**src/rtl/mac_feeder_pkg.sv**
```systemverilog
// Shared constants for the MAC operand feeder:
// register offsets, CTRL/STATUS bit positions and FSM states.
package mac_feeder_pkg;

  localparam logic [1:0] ADR_DATA   = 2'd0;
  localparam logic [1:0] ADR_CTRL   = 2'd1;
  localparam logic [1:0] ADR_STATUS = 2'd2;
  localparam logic [1:0] ADR_LEN    = 2'd3;

  localparam int CTRL_START = 0;
  localparam int CTRL_FLUSH = 1;
  localparam int CTRL_OVCLR = 2;

  localparam int ST_EMPTY   = 0;
  localparam int ST_FULL    = 1;
  localparam int ST_BUSY    = 2;
  localparam int ST_OVF     = 3;
  localparam int ST_CNT_LSB = 4;
  localparam int ST_REM_LSB = 16;

  typedef enum logic [1:0] {
    S_IDLE = 2'd0,
    S_RUN  = 2'd1,
    S_DONE = 2'd2
  } state_e;

endpackage

```
**src/rtl/mac_op_fifo.sv**
```systemverilog
// Synchronous operand FIFO. A push into a full FIFO is
// accepted only when a pop frees a slot in the same cycle.
module mac_op_fifo #(
  parameter int W     = 32,
  parameter int DEPTH = 8,
  parameter int CW    = $clog2(DEPTH) + 1
) (
  input  logic          clk_i,
  input  logic          rst_i,
  input  logic          push_i,
  input  logic [W-1:0]  data_i,
  input  logic          pop_i,
  input  logic          flush_i,
  output logic [W-1:0]  data_o,
  output logic          full_o,
  output logic          empty_o,
  output logic [CW-1:0] count_o
);

  localparam int AW = $clog2(DEPTH);

  logic [W-1:0]  mem_q [DEPTH];
  logic [AW-1:0] wr_q;
  logic [AW-1:0] rd_q;
  logic [CW-1:0] cnt_q;
  logic          do_push;
  logic          do_pop;

  assign empty_o = (cnt_q == '0);
  assign full_o  = (cnt_q == CW'(DEPTH));
  assign count_o = cnt_q;
  assign data_o  = mem_q[rd_q];
  assign do_pop  = pop_i & ~empty_o;
  assign do_push = push_i & (~full_o | do_pop);

  // Pointers wrap naturally since DEPTH is a power of two.
  always_ff @(posedge clk_i) begin
    if (rst_i || flush_i) begin
      wr_q  <= '0;
      rd_q  <= '0;
      cnt_q <= '0;
    end else begin
      if (do_push) wr_q <= wr_q + AW'(1);
      if (do_pop)  rd_q <= rd_q + AW'(1);
      cnt_q <= cnt_q + CW'(do_push) - CW'(do_pop);
    end
  end

  // Storage array; contents are meaningless while empty.
  always_ff @(posedge clk_i) begin
    if (do_push && !flush_i && !rst_i) mem_q[wr_q] <= data_i;
  end

endmodule

```
**src/rtl/mac_operand_feeder.sv**
```systemverilog
// Wishbone-fed operand FIFO that streams LEN-beat bursts
// of {weights, activation} pairs to a MAC stage.
module mac_operand_feeder
  import mac_feeder_pkg::*;
#(
  parameter int BITS  = 16,
  parameter int DEPTH = 8
) (
  input  logic            wb_clk_i,
  input  logic            wb_rst_i,
  input  logic            wbs_cyc_i,
  input  logic            wbs_stb_i,
  input  logic            wbs_we_i,
  input  logic [3:0]      wbs_sel_i,
  input  logic [31:0]     wbs_dat_i,
  input  logic [31:0]     wbs_adr_i,
  output logic            wbs_ack_o,
  output logic [31:0]     wbs_dat_o,
  output logic            op_valid_o,
  input  logic            op_ready_i,
  output logic [BITS-1:0] op_a_o,
  output logic [15:0]     op_b_o,
  output logic            op_last_o,
  output logic            irq_o
);

  localparam int CW = $clog2(DEPTH) + 1;
  localparam int FW = BITS + 16;

  state_e        state_q;
  logic [7:0]    rem_q;
  logic [7:0]    len_q;
  logic          ovf_q;
  logic          ack_q;
  logic [31:0]   dat_q;

  logic          wb_req;
  logic [1:0]    adr;
  logic          data_wr;
  logic          ctrl_wr;
  logic          start;
  logic          flush;
  logic          ovclr;
  logic          pop;
  logic          busy;
  logic          full;
  logic          empty;
  logic [CW-1:0] cnt;
  logic [FW-1:0] head;
  logic [31:0]   status;
  logic [31:0]   rdata;
  logic          unused_ok;

  assign adr     = wbs_adr_i[3:2];
  assign wb_req  = wbs_cyc_i & wbs_stb_i & ~ack_q;
  assign data_wr = wb_req & wbs_we_i & (adr == ADR_DATA)
                 & (wbs_sel_i == 4'hF);
  assign ctrl_wr = wb_req & wbs_we_i & (adr == ADR_CTRL);
  assign start   = ctrl_wr & wbs_dat_i[CTRL_START];
  assign flush   = ctrl_wr & wbs_dat_i[CTRL_FLUSH];
  assign ovclr   = ctrl_wr & wbs_dat_i[CTRL_OVCLR];

  assign busy       = (state_q == S_RUN);
  assign op_valid_o = busy & ~empty;
  assign pop        = op_valid_o & op_ready_i;
  assign op_a_o     = head[BITS-1:0];
  assign op_b_o     = head[FW-1:BITS];
  assign op_last_o  = op_valid_o & (rem_q == 8'd1);
  assign irq_o      = (state_q == S_DONE);
  assign wbs_ack_o  = ack_q;
  assign wbs_dat_o  = dat_q;

  assign unused_ok = ^{wbs_adr_i[31:4], wbs_adr_i[1:0], wbs_dat_i};

  mac_op_fifo #(
    .W     (FW),
    .DEPTH (DEPTH),
    .CW    (CW)
  ) u_fifo (
    .clk_i   (wb_clk_i),
    .rst_i   (wb_rst_i),
    .push_i  (data_wr & ~flush),
    .data_i  ({wbs_dat_i[31:16], wbs_dat_i[BITS-1:0]}),
    .pop_i   (pop),
    .flush_i (flush),
    .data_o  (head),
    .full_o  (full),
    .empty_o (empty),
    .count_o (cnt)
  );

  // STATUS word and read-data mux.
  always_comb begin
    status                   = '0;
    status[ST_EMPTY]         = empty;
    status[ST_FULL]          = full;
    status[ST_BUSY]          = busy;
    status[ST_OVF]           = ovf_q;
    status[ST_CNT_LSB +: 8]  = 8'(cnt);
    status[ST_REM_LSB +: 8]  = rem_q;
    rdata                    = '0;
    case (adr)
      ADR_STATUS: rdata = status;
      ADR_LEN:    rdata = {24'b0, len_q};
      default:    rdata = '0;
    endcase
  end

  // Bus side: one-cycle ack, read data, LEN and overflow flag.
  always_ff @(posedge wb_clk_i) begin
    if (wb_rst_i) begin
      ack_q <= 1'b0;
      dat_q <= '0;
      len_q <= '0;
      ovf_q <= 1'b0;
    end else begin
      ack_q <= wb_req;
      if (wb_req) dat_q <= wbs_we_i ? 32'h0 : rdata;
      if (wb_req && wbs_we_i && adr == ADR_LEN)
        len_q <= wbs_dat_i[7:0];
      if (ovclr)
        ovf_q <= 1'b0;
      else if (data_wr && full && !pop && !flush)
        ovf_q <= 1'b1;
    end
  end

  // Burst FSM; flush abandons a burst without an interrupt.
  always_ff @(posedge wb_clk_i) begin
    if (wb_rst_i) begin
      state_q <= S_IDLE;
      rem_q   <= '0;
    end else if (flush) begin
      state_q <= S_IDLE;
      rem_q   <= '0;
    end else begin
      case (state_q)
        S_IDLE: begin
          if (start && len_q != 8'd0) begin
            state_q <= S_RUN;
            rem_q   <= len_q;
          end
        end
        S_RUN: begin
          if (pop) begin
            rem_q <= rem_q - 8'd1;
            if (rem_q == 8'd1) state_q <= S_DONE;
          end
        end
        S_DONE:  state_q <= S_IDLE;
        default: state_q <= S_IDLE;
      endcase
    end
  end

endmodule

```
**config.mk**
```make
export PLATFORM = asap7
export DESIGN_NAME = mac_operand_feeder
export DESIGN_NICKNAME = d
export VERILOG_FILES = /design/src/rtl/mac_feeder_pkg.sv /design/src/rtl/mac_op_fifo.sv /design/src/rtl/mac_operand_feeder.sv
export SDC_FILE = /design/constraint.sdc
export NUM_CORES = 1
export LEC_CHECK = 0
export BUFFER_PORTS_ARGS = -buffer_cell BUFx2_ASAP7_75t_R
export CORE_ASPECT_RATIO = 0.75
export CORE_MARGIN = 1
export CORE_UTILIZATION = 55
export CORNER = TC
export CTS_CLUSTER_DIAMETER = 5
export DETAILED_ROUTE_END_ITERATION = 8
export PLACE_DENSITY = 0.82
export SYNTH_ARGS = -nofsm -noshare
export SYNTH_HDL_FRONTEND = slang
export SYNTH_SLANG_ARGS = --single-unit
export TNS_END_PERCENT = 30
```
**constraint.sdc**
```tcl
# times in ps, capacitances in fF
create_clock -name wb_clk_i -period 360 [get_ports wb_clk_i]
set_input_delay 72 -clock wb_clk_i [delete_from_list [all_inputs] [get_ports wb_clk_i]]
set_output_delay 72 -clock wb_clk_i [all_outputs]
set_load 5 [all_outputs]
```
# Word-level counts from Yosys, hierarchy flattened
# Memories as Yosys holds them, arrays and structs flattened. A register that Yosys moved wholly into a read port is not among the register bits.
# Cells that the tools add are included.
# totals
register_bits,62
ramBits,256
in_bits,74
output_inout_bits,68
mem_count,1
# classes
add_sub_neg,5
n_eq_ne,11
mux,13
bitwise,20
reduce_logical,21
# memory_table
memory,words,width,rd,rd_ports_with_merged_regs,wr,line,source
u_fifo.mem_q,8,32,1,1,1,mac_op_fifo.sv:22,logic [W-1:0] mem_q [DEPTH];
# ops
cell,count
24-bit case mux with 2 select lines,1
32-bit 2-to-1 mux,1
8-bit 2-to-1 mux,2
8-bit case mux with 2 select lines,1
1-bit AND,15
"4-bit equality test, second input constant",2
"8-bit by 1-bit equality test with 1-bit output, second input constant",1
1-bit logical AND,8
8-bit nonzero test,1
"8-bit by 1-bit subtractor with 8-bit output, second input constant",1
"3-bit by 1-bit adder with 3-bit output, second input constant",2
"2-bit equality test, second input constant",3
2-bit 2-to-1 mux,3
3-bit 2-to-1 mux,2
3-bit AND reduction,2
4-bit by 1-bit adder with 4-bit output,1
"2-bit by 1-bit equality test with 1-bit output, second input constant",2
2-bit zero test,2
4-bit zero test,1
"2-bit != test, second input constant",2
1-bit inverter,4
2-bit case mux with 2 select lines,1
2-bit OR reduction,2
4-bit by 1-bit subtractor with 4-bit output,1
6 further kinds,9

# Longest topological paths before layout
# Gate-level depths: netlist (run 1).
# depth
ltp_word,12
ltp_mapped,9
ltp_nobuf,5

# Modules after synthesis
# From an unflattened synthesis (run 1), not the netlist that was laid out.
# unflattened
hier_cells,1723
area_unflattened_um2,218.146
# modules_own_cells
module,n_inst,cells_per_inst,area_per_inst_um2,seq_area_each_um2
mac_op_fifo,1,1494,189.817,78.440
mac_operand_feeder,1,229,28.329,10.498

# Worst setup path before layout (run 1)
# Ideal clock, no wire load.
# synth_timing
path_kind,register to output
startpoint,reg with a tool-made name
endpoint,out op_b_o[10]
arrival_ps,252.2
setup_slack_ps,35.8
path_stages_with_launch,8
path_buffers,3
cell_sequence,DFFHQNx1 > BUFx2 > BUFx2 > BUFx2 > NAND2x1 > OA211x2 > OR3x1 > OA21x2
# synth_rtl
element,line,source
"end, declared",mac_operand_feeder.sv:22,"output logic [15:0] op_b_o,"

==> run_results.csv, run 1 <==
group,metric,value,unit
place,routabilityCongestion,0.564,
route,wl_m4,795,um
sta,rsz0062_at_grt,"true",
run_status,status,"finished with violations",
synth,synth_seq_cells,305,
finish,final_cell_area,247,um^2
die,ioPinCount,142,
route,vias,16548,
power,leakage,302,nW
die,die_area,484,um^2
route,wire_per_inst,2.51,um
worst_setup_path,path_max_fanout,35,
synth,ys_warn_count,1,
place,dp_slack,20.6,ps
die,die_x,25.1,um
place,dpl.hpwl,3020,um
worst_setup_path,cp_data_required_time,288,ps
clocking,cts_tree,"built",
clocking,cts-root-buf,"BUFx8",
power,ir_worst_vdd,4450,uV
die,start_util,56.1,%
sta,fin_ws,-70.8,ps
finish,num-fill-cells,1889,
finish,drive_above_1_share,36.9,%
worst_setup_path,path_buf_inv,3,
power,power_density,9220,mW/mm^2
die,die_h,19.3,um
route,wl_m2,1850,um
sta,min_period_over_period,120,%
sta,slew_viol_final,0,
synth,synth_area_leaders,"DFFHQNx1 41%, AO21x1 9.4%, OA21x2 9.4%",
finish,nets,1964,
finish,diodes,0,
finish,fin_util,63.1,%
finish,multiInputGateArea,103,um^2
place,dp_cells,1959,
run_status,violations,"negative setup slack",
clocking,cts_max_path_buffers,3,
synth,syn_inst,1826,
worst_setup_path,slowest_delay,70,ps
synth,syn_area,219,um^2
synth,async_reset_ff_share,0,%
clocking,htreeDepth,1,
sta,slew_headroom,54.9,%
min_path,hold_path.class,"in2reg",
synth,synth-seq-area-share,40.5,%
route,detail-route-antenna-nets,0,
global_route,grt.overflow.total,0,
finish,fin_cells,2041,
worst_setup_path,worst_setup_path_end_kind,"output pin",
route,top_layer,"M6",
global_route,grt_pass1_vias,14761,
finish,regArea,89.0,um^2
die,core.rowCount,63,
power,report.power.total,2.28,mW
sta,whs,4.75,ps
clocking,clkLatencyLatePin,103,ps
job,drv_cap,0,
die,coreArea,391,um^2
synth,yosys.area.top_type,"DFFHQNx1",
worst_setup_path,path_common_cell,"BUFx6f",
worst_setup_path,arrival,359,ps
global_route,grt_max_degree,56,
global_route,grt_pass1_wl,7730,um
route,first_pass_iters,4,
finish,syn2layout_area_growth,12.6,%
worst_setup_path,cp_top_family,"buffers and inverters",
clocking,clk_pin_slew,15,ps
synth,synthFlopType,"DFFHQNx1",
sta,tns,-2133,ps
worst_setup_path,crit_type,"reg2out",
worst_setup_path,start_kind,"flip-flop",
sta,fin_crit,431,ps
route,wl,5110,um
sta,hold_violations,0,
clocking,cts.sinks,305,
global_route,track_usage,12.5,%
synth,synth.distinct_cells,34,
route,route.detailed.drc,0,
route,m3WireLength,2320,um
synth,synth.avg_cell_area,0.120,um^2
sta,fin_worst_skew,11.8,ps
sta,max_freq,2320,MHz
worst_setup_path,crit_chain,"BUFx6f -> BUFx10 -> OA211x2 -> OR3x1 -> OA21x2 -> BUFx6f",
place,port_buffers,95,
sta,setup_viol,34,
clocking,cts_buffers,31,
route,drt_iter0_markers,424,
route,viasPerCell,8.11,
worst_setup_path,slowest_stage,"DFFHQNx3",
synth,synth.top_cell.area_share,40.5,%
sta,tightest_slew,144,ps
place,dpl-instance-area,225,um^2
-- cell usage in the layout, fill, tap and decap left out, types with 6 or more instances in the layout --
cell	n
AO21x1	236
BUFx2	64
INVx1	297
OA21x2	202
AOI21x1	6
DFFHQNx1	301
NOR2x1	43
OR3x1	38
BUFx3	36
AND2x2	27
TIELOx1	16
INVx5	7
BUFx12f	9
AO21x2	94
AND3x1	123
NAND2x1	114
BUFx16f	33
OA211x2	111
OA222x2	6
BUFx6f	58
BUFx10	8
OAI22x1	8
-- Yosys cell counts, types with 3 or more instances --
| master | n |
|---|---|
| AO21x2 | 94 |
| OR5x2 | 4 |
| NAND3x1 | 3 |
| BUFx6f | 25 |
| AO32x1 | 3 |
| AND3x1 | 123 |
| XOR2x2 | 4 |
| BUFx2 | 137 |
| OAI22x1 | 8 |
| AND5x1 | 4 |
| OAI21x1 | 4 |
| AOI211x1 | 4 |
| AOI21x1 | 6 |
| OA222x2 | 6 |
| DFFHQNx1 | 305 |
| AND4x1 | 5 |
| INVx1 | 298 |
| NOR2x1 | 43 |
| OA211x2 | 111 |
| NAND2x1 | 116 |
| OA21x2 | 202 |
| XNOR2x2 | 4 |
| OR3x1 | 38 |
| AO21x1 | 236 |
| AND2x2 | 28 |
| BUFx3 | 3 |
| OR4x1 | 3 |
| BUFx4f | 3 |
-- cell families after synthesis --
logic type / Yosys count / share of synthesized area [%]
AOI/OAI and AO/OA: 676 / 31.3
buffers and inverters: 466 / 12.4
and+or+nand+nor: 370 / 15.1
DFF: 305 / 40.5
xor gates and xnor gates: 8 / 0.585
other: 1 / 0.0199
-- per-layer routing --
metal / global-route usage [%] / vias up
M1: - / 6181
M2: 31.7 / 8873
M3: 24.2 / 1332
M4: 3.01 / 160
M5: 2.03 / 2
M6: 0 / 0
M7: 0 / -
-- area by class of cell --
cell class                 instances  area share, %
multi-input combinational       1054           41.8
sequential                       305           36.0
timing repair buffer             184           9.27
inverter                         298           5.29
clock buffer                      38           4.46
tap                              126           1.49
clock inverter                    20           1.38
tie                               16          0.283
-- registers in the layout (all words and copies together) (netlist names), named ones only --
register        count
u_fifo.wr_q         3
wbs_dat_o          16
u_fifo.mem_q      256
ovf_q               1
u_fifo.count_o      4
len_q               8
state_q             2
wbs_ack_o           1
rem_q               8
u_fifo.rd_q         3
-- power breakdown --
part           total (mW)  switching, mW  internal [mW]
Clock                1.19          0.497          0.689
Sequential           1.02        0.00295           1.01
Combinational      0.0741         0.0450         0.0289
-- worst paths after layout --
path / startpoint / end / slack (ps) / depth (start not counted)
max: flip-flop / op_a_o[2] / -71 / 6
min: wbs_dat_i[19] / u_fifo.mem_q[7][19]$_DFFE_PP_ / 5 / 2
max reg2reg: u_fifo.count_o[3]$_SDFF_PP0_ / u_fifo.mem_q[4][10]$_DFFE_PP_ / 15 / 7
min reg2reg: ovf_q$_SDFFE_PP0P_ / wbs_dat_o[3]$_SDFFE_PP0P_ / 66 / 2
-- what timing repair did --
item	4_1_cts	5_1_grt
setup buffers	6	0
hold endpoints to repair	1	0
pin swaps	5	2
cloned	15	2
hold buffers	1	0
endpoints found under the setup margin	34	34
gates resized for setup	126	13
Note: power is estimated with default switching activity, not from simulation.
==> run 2, diff against run 1 <==
- clock period: 360 -> 450 ps (I/O delays scaled with it)
==> run 2 against run 1 <==
- the flow still finishes with violations (negative setup slack)
- cell count decreased by 1.6%
- die area unchanged
- flip-flop and latch count is the same
- power down 17%
- clock power down 15%
- largest power group unchanged
- via count shrank 2.2%
- routed wire length fell by 4.4%
- combinational power decreased by 25%
==> run_results.csv, run 2 (synthesis results as in run 1) <==
group,metric,value,unit
run_status,status,"finished with violations",
run_status,violations,"negative setup slack",
sta,rsz0062_at_grt,"true",
clocking,cts_max_path_buffers,3,
place,port_buffers,95,
place,dpl.hpwl,2820,um
sta,fin_worst_skew,8.75,ps
sta,max_freq,2120,MHz
die,ioPinCount,142,
place,routabilityCongestion,0.551,
finish,fin_cells,2008,
worst_setup_path,slowest_stage,"DFFHQNx3",
clocking,htreeDepth,2,
sta,fin_crit,472,ps
job,drv_cap,0,
finish,layout_commonest_cell,"DFFHQNx1",
route,wl,4890,um
sta,whs,20.7,ps
power,ir_worst_vdd,3660,uV
clocking,cts-root-buf,"BUFx8",
place,dpl-instance-area,221,um^2
route,first_pass_iters,4,
finish,diodes,0,
finish,final_cell_area,242,um^2
clocking,cts_tree,"built",
global_route,grt_pass1_vias,14494,
sta,slew_headroom,49.8,%
clocking,cts_buffers,35,
die,coreArea,391,um^2
die,die_area,484,um^2
clocking,cts_hold_buf,0,
worst_setup_path,crit_chain,"BUFx12f -> BUFx24 -> OA211x2 -> OR3x1 -> OA21x2 -> BUFx2",
die,die_h,19.3,um
die,core.rowCount,63,
route,drt_iter0_markers,413,
route,detail-route-antenna-nets,0,
power,power_density,7800,mW/mm^2
sta,slew_viol_final,0,
clocking,clkLatencyLatePin,89,ps
worst_setup_path,path_max_fanout,40,
route,vias,16182,
min_path,hold_path.class,"in2reg",
global_route,grt_pass1_wl,7420,um
finish,syn2layout_area_growth,10.3,%
finish,nets,1932,
route,viasPerCell,8.06,
worst_setup_path,cp_data_required_time,360,ps
route,wire_per_inst,2.43,um
finish,drive_above_1_share,35.5,%
sta,setup_viol,17,
clocking,clk_pin_slew,13,ps
global_route,track_usage,11.9,%
clocking,cts.sinks,305,
sta,fin_ws,-22.1,ps
sta,hold_violations,0,
worst_setup_path,worst_setup_path_end_kind,"output pin",
power,leakage,281,nW
global_route,grt_max_degree,132,
worst_setup_path,slowest_delay,72,ps
finish,max_flop_register,"u_fifo.mem_q",
finish,mostFrequentLayoutCells,"303 x DFFHQNx1, 296 x INVx1, 236 x AO21x1, 202 x OA21x2, 123 x AND3x1",
finish,largest_reg_flops,256,
route,route.detailed.drc,0,
sta,min_period_over_period,105,%
sta,tightest_slew,161,ps
worst_setup_path,arrival,382,ps
worst_setup_path,start_kind,"flip-flop",
finish,fin_util,61.8,%
worst_setup_path,crit_type,"reg2out",
place,dp_cells,1935,
die,die_x,25.1,um
global_route,grt.overflow.total,0,
die,start_util,56.1,%
-- run 2: cell count changes in the layout (fill, tap and decap cells not counted), moves of 3 or more --
cell,change
BUFx6f,-45
BUFx2,+13
BUFx3,+7
BUFx10,-5
BUFx12f,-5
INVx5,-5
BUFx8,+4
BUFx16f,+3
INVx8,-3
-- run 2: worst paths after layout --
kind	startpoint	endpoint	slack (ps)	depth (start not counted)
max	flip-flop	op_a_o[5]	-22	6
min	op_ready_i	state_q[1]$_SDFFE_PP0P_	21	2
max reg2reg	u_fifo.count_o[1]$_SDFF_PP0_	u_fifo.mem_q[7][12]$_DFFE_PP_	43	7
min reg2reg	u_fifo.rd_q[1]$_SDFFE_PP0P_	flip-flop	65	2
-- run 2: metal layers --
layer	vias to the layer above	track usage [%]	wire, um
M1	6116	-	-
M6	0	0	0
M4	140	2.67	731
M5	0	2.65	154
M7	-	0	0
M3	1278	22.9	2210
M2	8648	29.9	1790
-- run 2: final cells by class --
class	instances	area [um^2]
multi-input cells	1054	103
fillers	1889	149
well taps	126	3.67
repair buffers	148	15.4
clock inverters	17	4.52
tie cells	16	0.700
inverters	298	13.2
clock buffers	44	12.4
flip-flops and latches	305	89.0
-- run 2: through the flow --
stage | setup WS, ps | TNS [ps] | power, mW
floorplan | 108 | 0 | 0.876
global placement | 60.3 | 0 | 0.893
detailed placement | 55.4 | 0 | 0.893
CTS | -2.54 | -7.38 | 1.89
global route | -20.5 | -244 | 1.92
finish | -22.1 | -184 | 1.89
-- run 2: what timing repair did --
| action | 4_1_cts | 5_1_grt |
|---|---|---|
| resized for setup | 22 | 36 |
| endpoints found under the setup margin | 32 | 32 |
| gates cloned | 4 | 3 |
| pin swaps | 15 | 14 |
| endpoints found under the hold margin | 0 | 0 |
| setup buffers | 2 | 3 |
-- run 2: worst max-delay path: cells and delay by family (launching register included) --
family | cells | cell delay (ps)
AOI/OAI and AO/OA | 2 | 74
DFF | 1 | 72
and+or+nand+nor | 1 | 32
buffers and inverters | 3 | 85
-- run 2: power breakdown --
part / switching [mW] / total [mW] / internal (mW)
combinational: 0.0352 / 0.0559 / 0.0205
clock: 0.406 / 1.01 / 0.609
sequential: 0.00242 / 0.817 / 0.814
total: 0.444 / 1.89 / 1.44
==> run 3, diff against run 2 <==
--- a/config.mk
+++ b/config.mk
@@ -13,4 +13,5 @@
 export CTS_CLUSTER_DIAMETER = 5
 export DETAILED_ROUTE_END_ITERATION = 8
+export MAX_ROUTING_LAYER = M5
 export PLACE_DENSITY = 0.82
 export SYNTH_ARGS = -nofsm -noshare
--- a/constraint.sdc
+++ b/constraint.sdc
@@ -3,3 +3,3 @@
 set_input_delay 90 -clock wb_clk_i [delete_from_list [all_inputs] [get_ports wb_clk_i]]
 set_output_delay 90 -clock wb_clk_i [all_outputs]
-set_load 5 [all_outputs]
+set_load 2 [all_outputs]
==> run 3 against run 2 <==
- the flow finishes with violations (max-slew violations, negative setup slack)
- non-clock buffer count up 2
- worst setup slack got worse by 37 ps
- maximum frequency decreased by 7.3%
- worst hold slack worse by 0.54 ps
- clock power grew 5%
- register-to-register slack worse by 100 ps
- largest power group unchanged
- design area grew 1.2%
- combinational power down 7.0%
- core utilization up 0.71 points
- cell count up 0.20%
- first-iteration DRC count fell by 2.7%
- via count grew 1.0%
==> run_results.csv, run 3 (synthesis results as in run 1) <==
group,metric,value,unit
route,vias,16348,
clocking,cts-root-buf,"BUFx8",
die,core.rowCount,63,
finish,largest_reg_flops,256,
place,routabilityCongestion,0.592,
clocking,cts_max_path_buffers,3,
die,ioPinCount,142,
power,report.power.total,1.93,mW
power,leakage,293,nW
global_route,grt_max_degree,132,
route,wire_per_inst,2.46,um
finish,mostFrequentLayoutCells,"303 x DFFHQNx1, 296 x INVx1, 236 x AO21x1, 202 x OA21x2, 123 x AND3x1",
worst_setup_path,path_max_fanout,131,
sta,max_freq,1960,MHz
finish,max_flop_register,"u_fifo.mem_q",
finish,syn2layout_area_growth,11.5,%
finish,multiInputGateArea,104,um^2
power,ir_worst_vdd,4480,uV
route,m3WireLength,2260,um
worst_setup_path,rrSetupSlack,-59,ps
run_status,violations,"max-slew violations, negative setup slack",
worst_setup_path,timing.rr.start,"u_fifo.count_o[2]$_SDFF_PP0_",
job,drv_cap,0,
global_route,grt.overflow.total,0,
worst_setup_path,crit_start,"u_fifo.count_o[2]$_SDFF_PP0_",
place,dp_cells,1927,
route,drt_iter0_markers,402,
die,die_x,25.1,um
worst_setup_path,crit_type,"reg2reg",
power,power_density,7890,mW/mm^2
global_route,track_usage,15.5,%
finish,fin_cells,2012,
power,power_frac_seq,42.3,%
worst_setup_path,arrival,589,ps
sta,setup_viol,75,
place,dpl-instance-area,221,um^2
finish,regArea,89.0,um^2
die,start_util,56.1,%
finish,diodes,0,
global_route,grt_pass1_wl,7400,um
place,port_buffers,95,
finish,final_cell_area,245,um^2
clocking,cts.sinks,305,
route,wl_m4,672,um
worst_setup_path,start_kind,"flip-flop",
sta,fin_ws,-59.5,ps
worst_setup_path,rr_worst_depth,7,
clocking,cts_hold_buf,0,
finish,layout_commonest_cell,"DFFHQNx1",
route,first_pass_iters,6,
die,coreArea,391,um^2
power,combPwrFrac,2.7,%
sta,tightest_slew,415,ps
route,route.detailed.drc,0,
power,power_switching,0.431,mW
clocking,clk_pin_slew,12,ps
power,swShare,22.3,%
power,clkPwrFrac,55.0,%
clocking,cts_buffers,35,
worst_setup_path,worstReg2RegEnd,"u_fifo.mem_q[5][16]$_DFFE_PP_",
die,die_area,484,um^2
die,die_h,19.3,um
worst_setup_path,worst_setup_path_end_kind,"flip-flop",
run_status,status,"finished with violations",
route,viasPerCell,8.13,
finish,num-fill-cells,1793,
sta,slew_headroom,-29.7,%
min_path,hold_path.class,"in2reg",
clocking,htreeDepth,2,
route,detail-route-antenna-nets,0,
power,intPower,1.50,mW
clocking,clkLatencyLatePin,91,ps
sta,rsz0062_at_grt,"true",
worst_setup_path,cp_data_required_time,530,ps
sta,fin_crit,509,ps
global_route,grt_pass1_vias,14364,
route,wl_m2,1880,um
sta,slew_viol_final,54,
sta,hold_violations,0,
sta,tns,-2686,ps
sta,fin_worst_skew,9.13,ps
sta,min_period_over_period,113,%
place,dpl.hpwl,2710,um
finish,nets,1934,
route,wl,4960,um
finish,drive_above_1_share,36.1,%
worst_setup_path,crit_path_end,"u_fifo.mem_q[5][16]$_DFFE_PP_",
clocking,cts_tree,"built",
==> run 3: changes by cell type in the layout (fill, tap and decap cells not counted), sizes merged <==
cell / change
INV: +5
CKINVDC: -5
BUF: +4
==> run 3: per-stage QoR <==
stage / worst slack (ps) / utilization [%] / hold slack (ps)
2_1_floorplan: 113 / - / 65.9
3_3_place_gp: 68.9 / 56.4 / 67.0
3_5_place_dp: 64.5 / 56.4 / 68.0
4_1_cts: 1.60 / 61.0 / 16.1
5_1_grt: -21.4 / 62.5 / 16.3
6_report: -59.5 / 62.5 / 20.2
==> run 3: cell type report <==
cell class                 instances  share of cell area, %
multi-input combinational       1054                   42.3
sequential                       305                   36.4
timing repair buffer             150                   7.35
clock buffer                      46                   5.53
inverter                         298                   5.38
tap                              126                   1.50
clock inverter                    17                   1.27
tie                               16                  0.286
==> run 3: critical path: stages, from the launching register on <==
cell and delay, ps:
DFFHQNx1 78, AND4x2 44, OR4x1 40, BUFx3 40, AOI211x1 31, BUFx24 43, AO21x1 72, OA21x2 20
==> run 3: how the worst min path moves through the flow <==
stage	slack, ps	cells after the start	to	startpoint
floorplan	66	2	flip-flop	u_fifo.rd_q[1]$_SDFFE_PP0P_
global placement	67	2	flip-flop	u_fifo.rd_q[1]$_SDFFE_PP0P_
detailed placement	68	2	u_fifo.mem_q[4][15]$_DFFE_PP_	u_fifo.mem_q[4][15]$_DFFE_PP_
CTS	16	2	state_q[1]$_SDFFE_PP0P_	op_ready_i
global route	16	2	state_q[1]$_SDFFE_PP0P_	op_ready_i
finish	20	2	state_q[1]$_SDFFE_PP0P_	op_ready_i
==> run 3: what timing repair did <==
action / CTS / global route
gates cloned: 3 / 11
gates resized for setup: 9 / 80
pin swaps: 28 / 41
endpoints found under the setup margin: 32 / 32
setup buffers: 1 / 9
==> run 3: power groups by stage <==
| stage | Sequential [mW] | Combinational (mW) | Clock, mW |
|---|---|---|---|
| 6_report | 0.817 | 0.0520 | 1.06 |
| 5_1_grt | 0.816 | 0.0543 | 1.09 |
| 4_1_cts | 0.818 | 0.0494 | 1.06 |
| 3_5_place_dp | 0.839 | 0.0491 | 0 |
| 3_3_place_gp | 0.839 | 0.0487 | 0 |
| 2_1_floorplan | 0.838 | 0.0322 | 0 |
==> run 3: layer usage <==
| metal | part of all wire [%] | GRT usage [%] | vias up |
|---|---|---|---|
| M2 | 38 | 30.1 | 8809 |
| M1 | - | - | 6122 |
| M3 | 46 | 22.9 | 1270 |
| M5 | 2.8 | 2.32 | 0 |
| M7 | 0 | - | - |
| M6 | 0 | - | 0 |
| M4 | 14 | 2.60 | 147 |
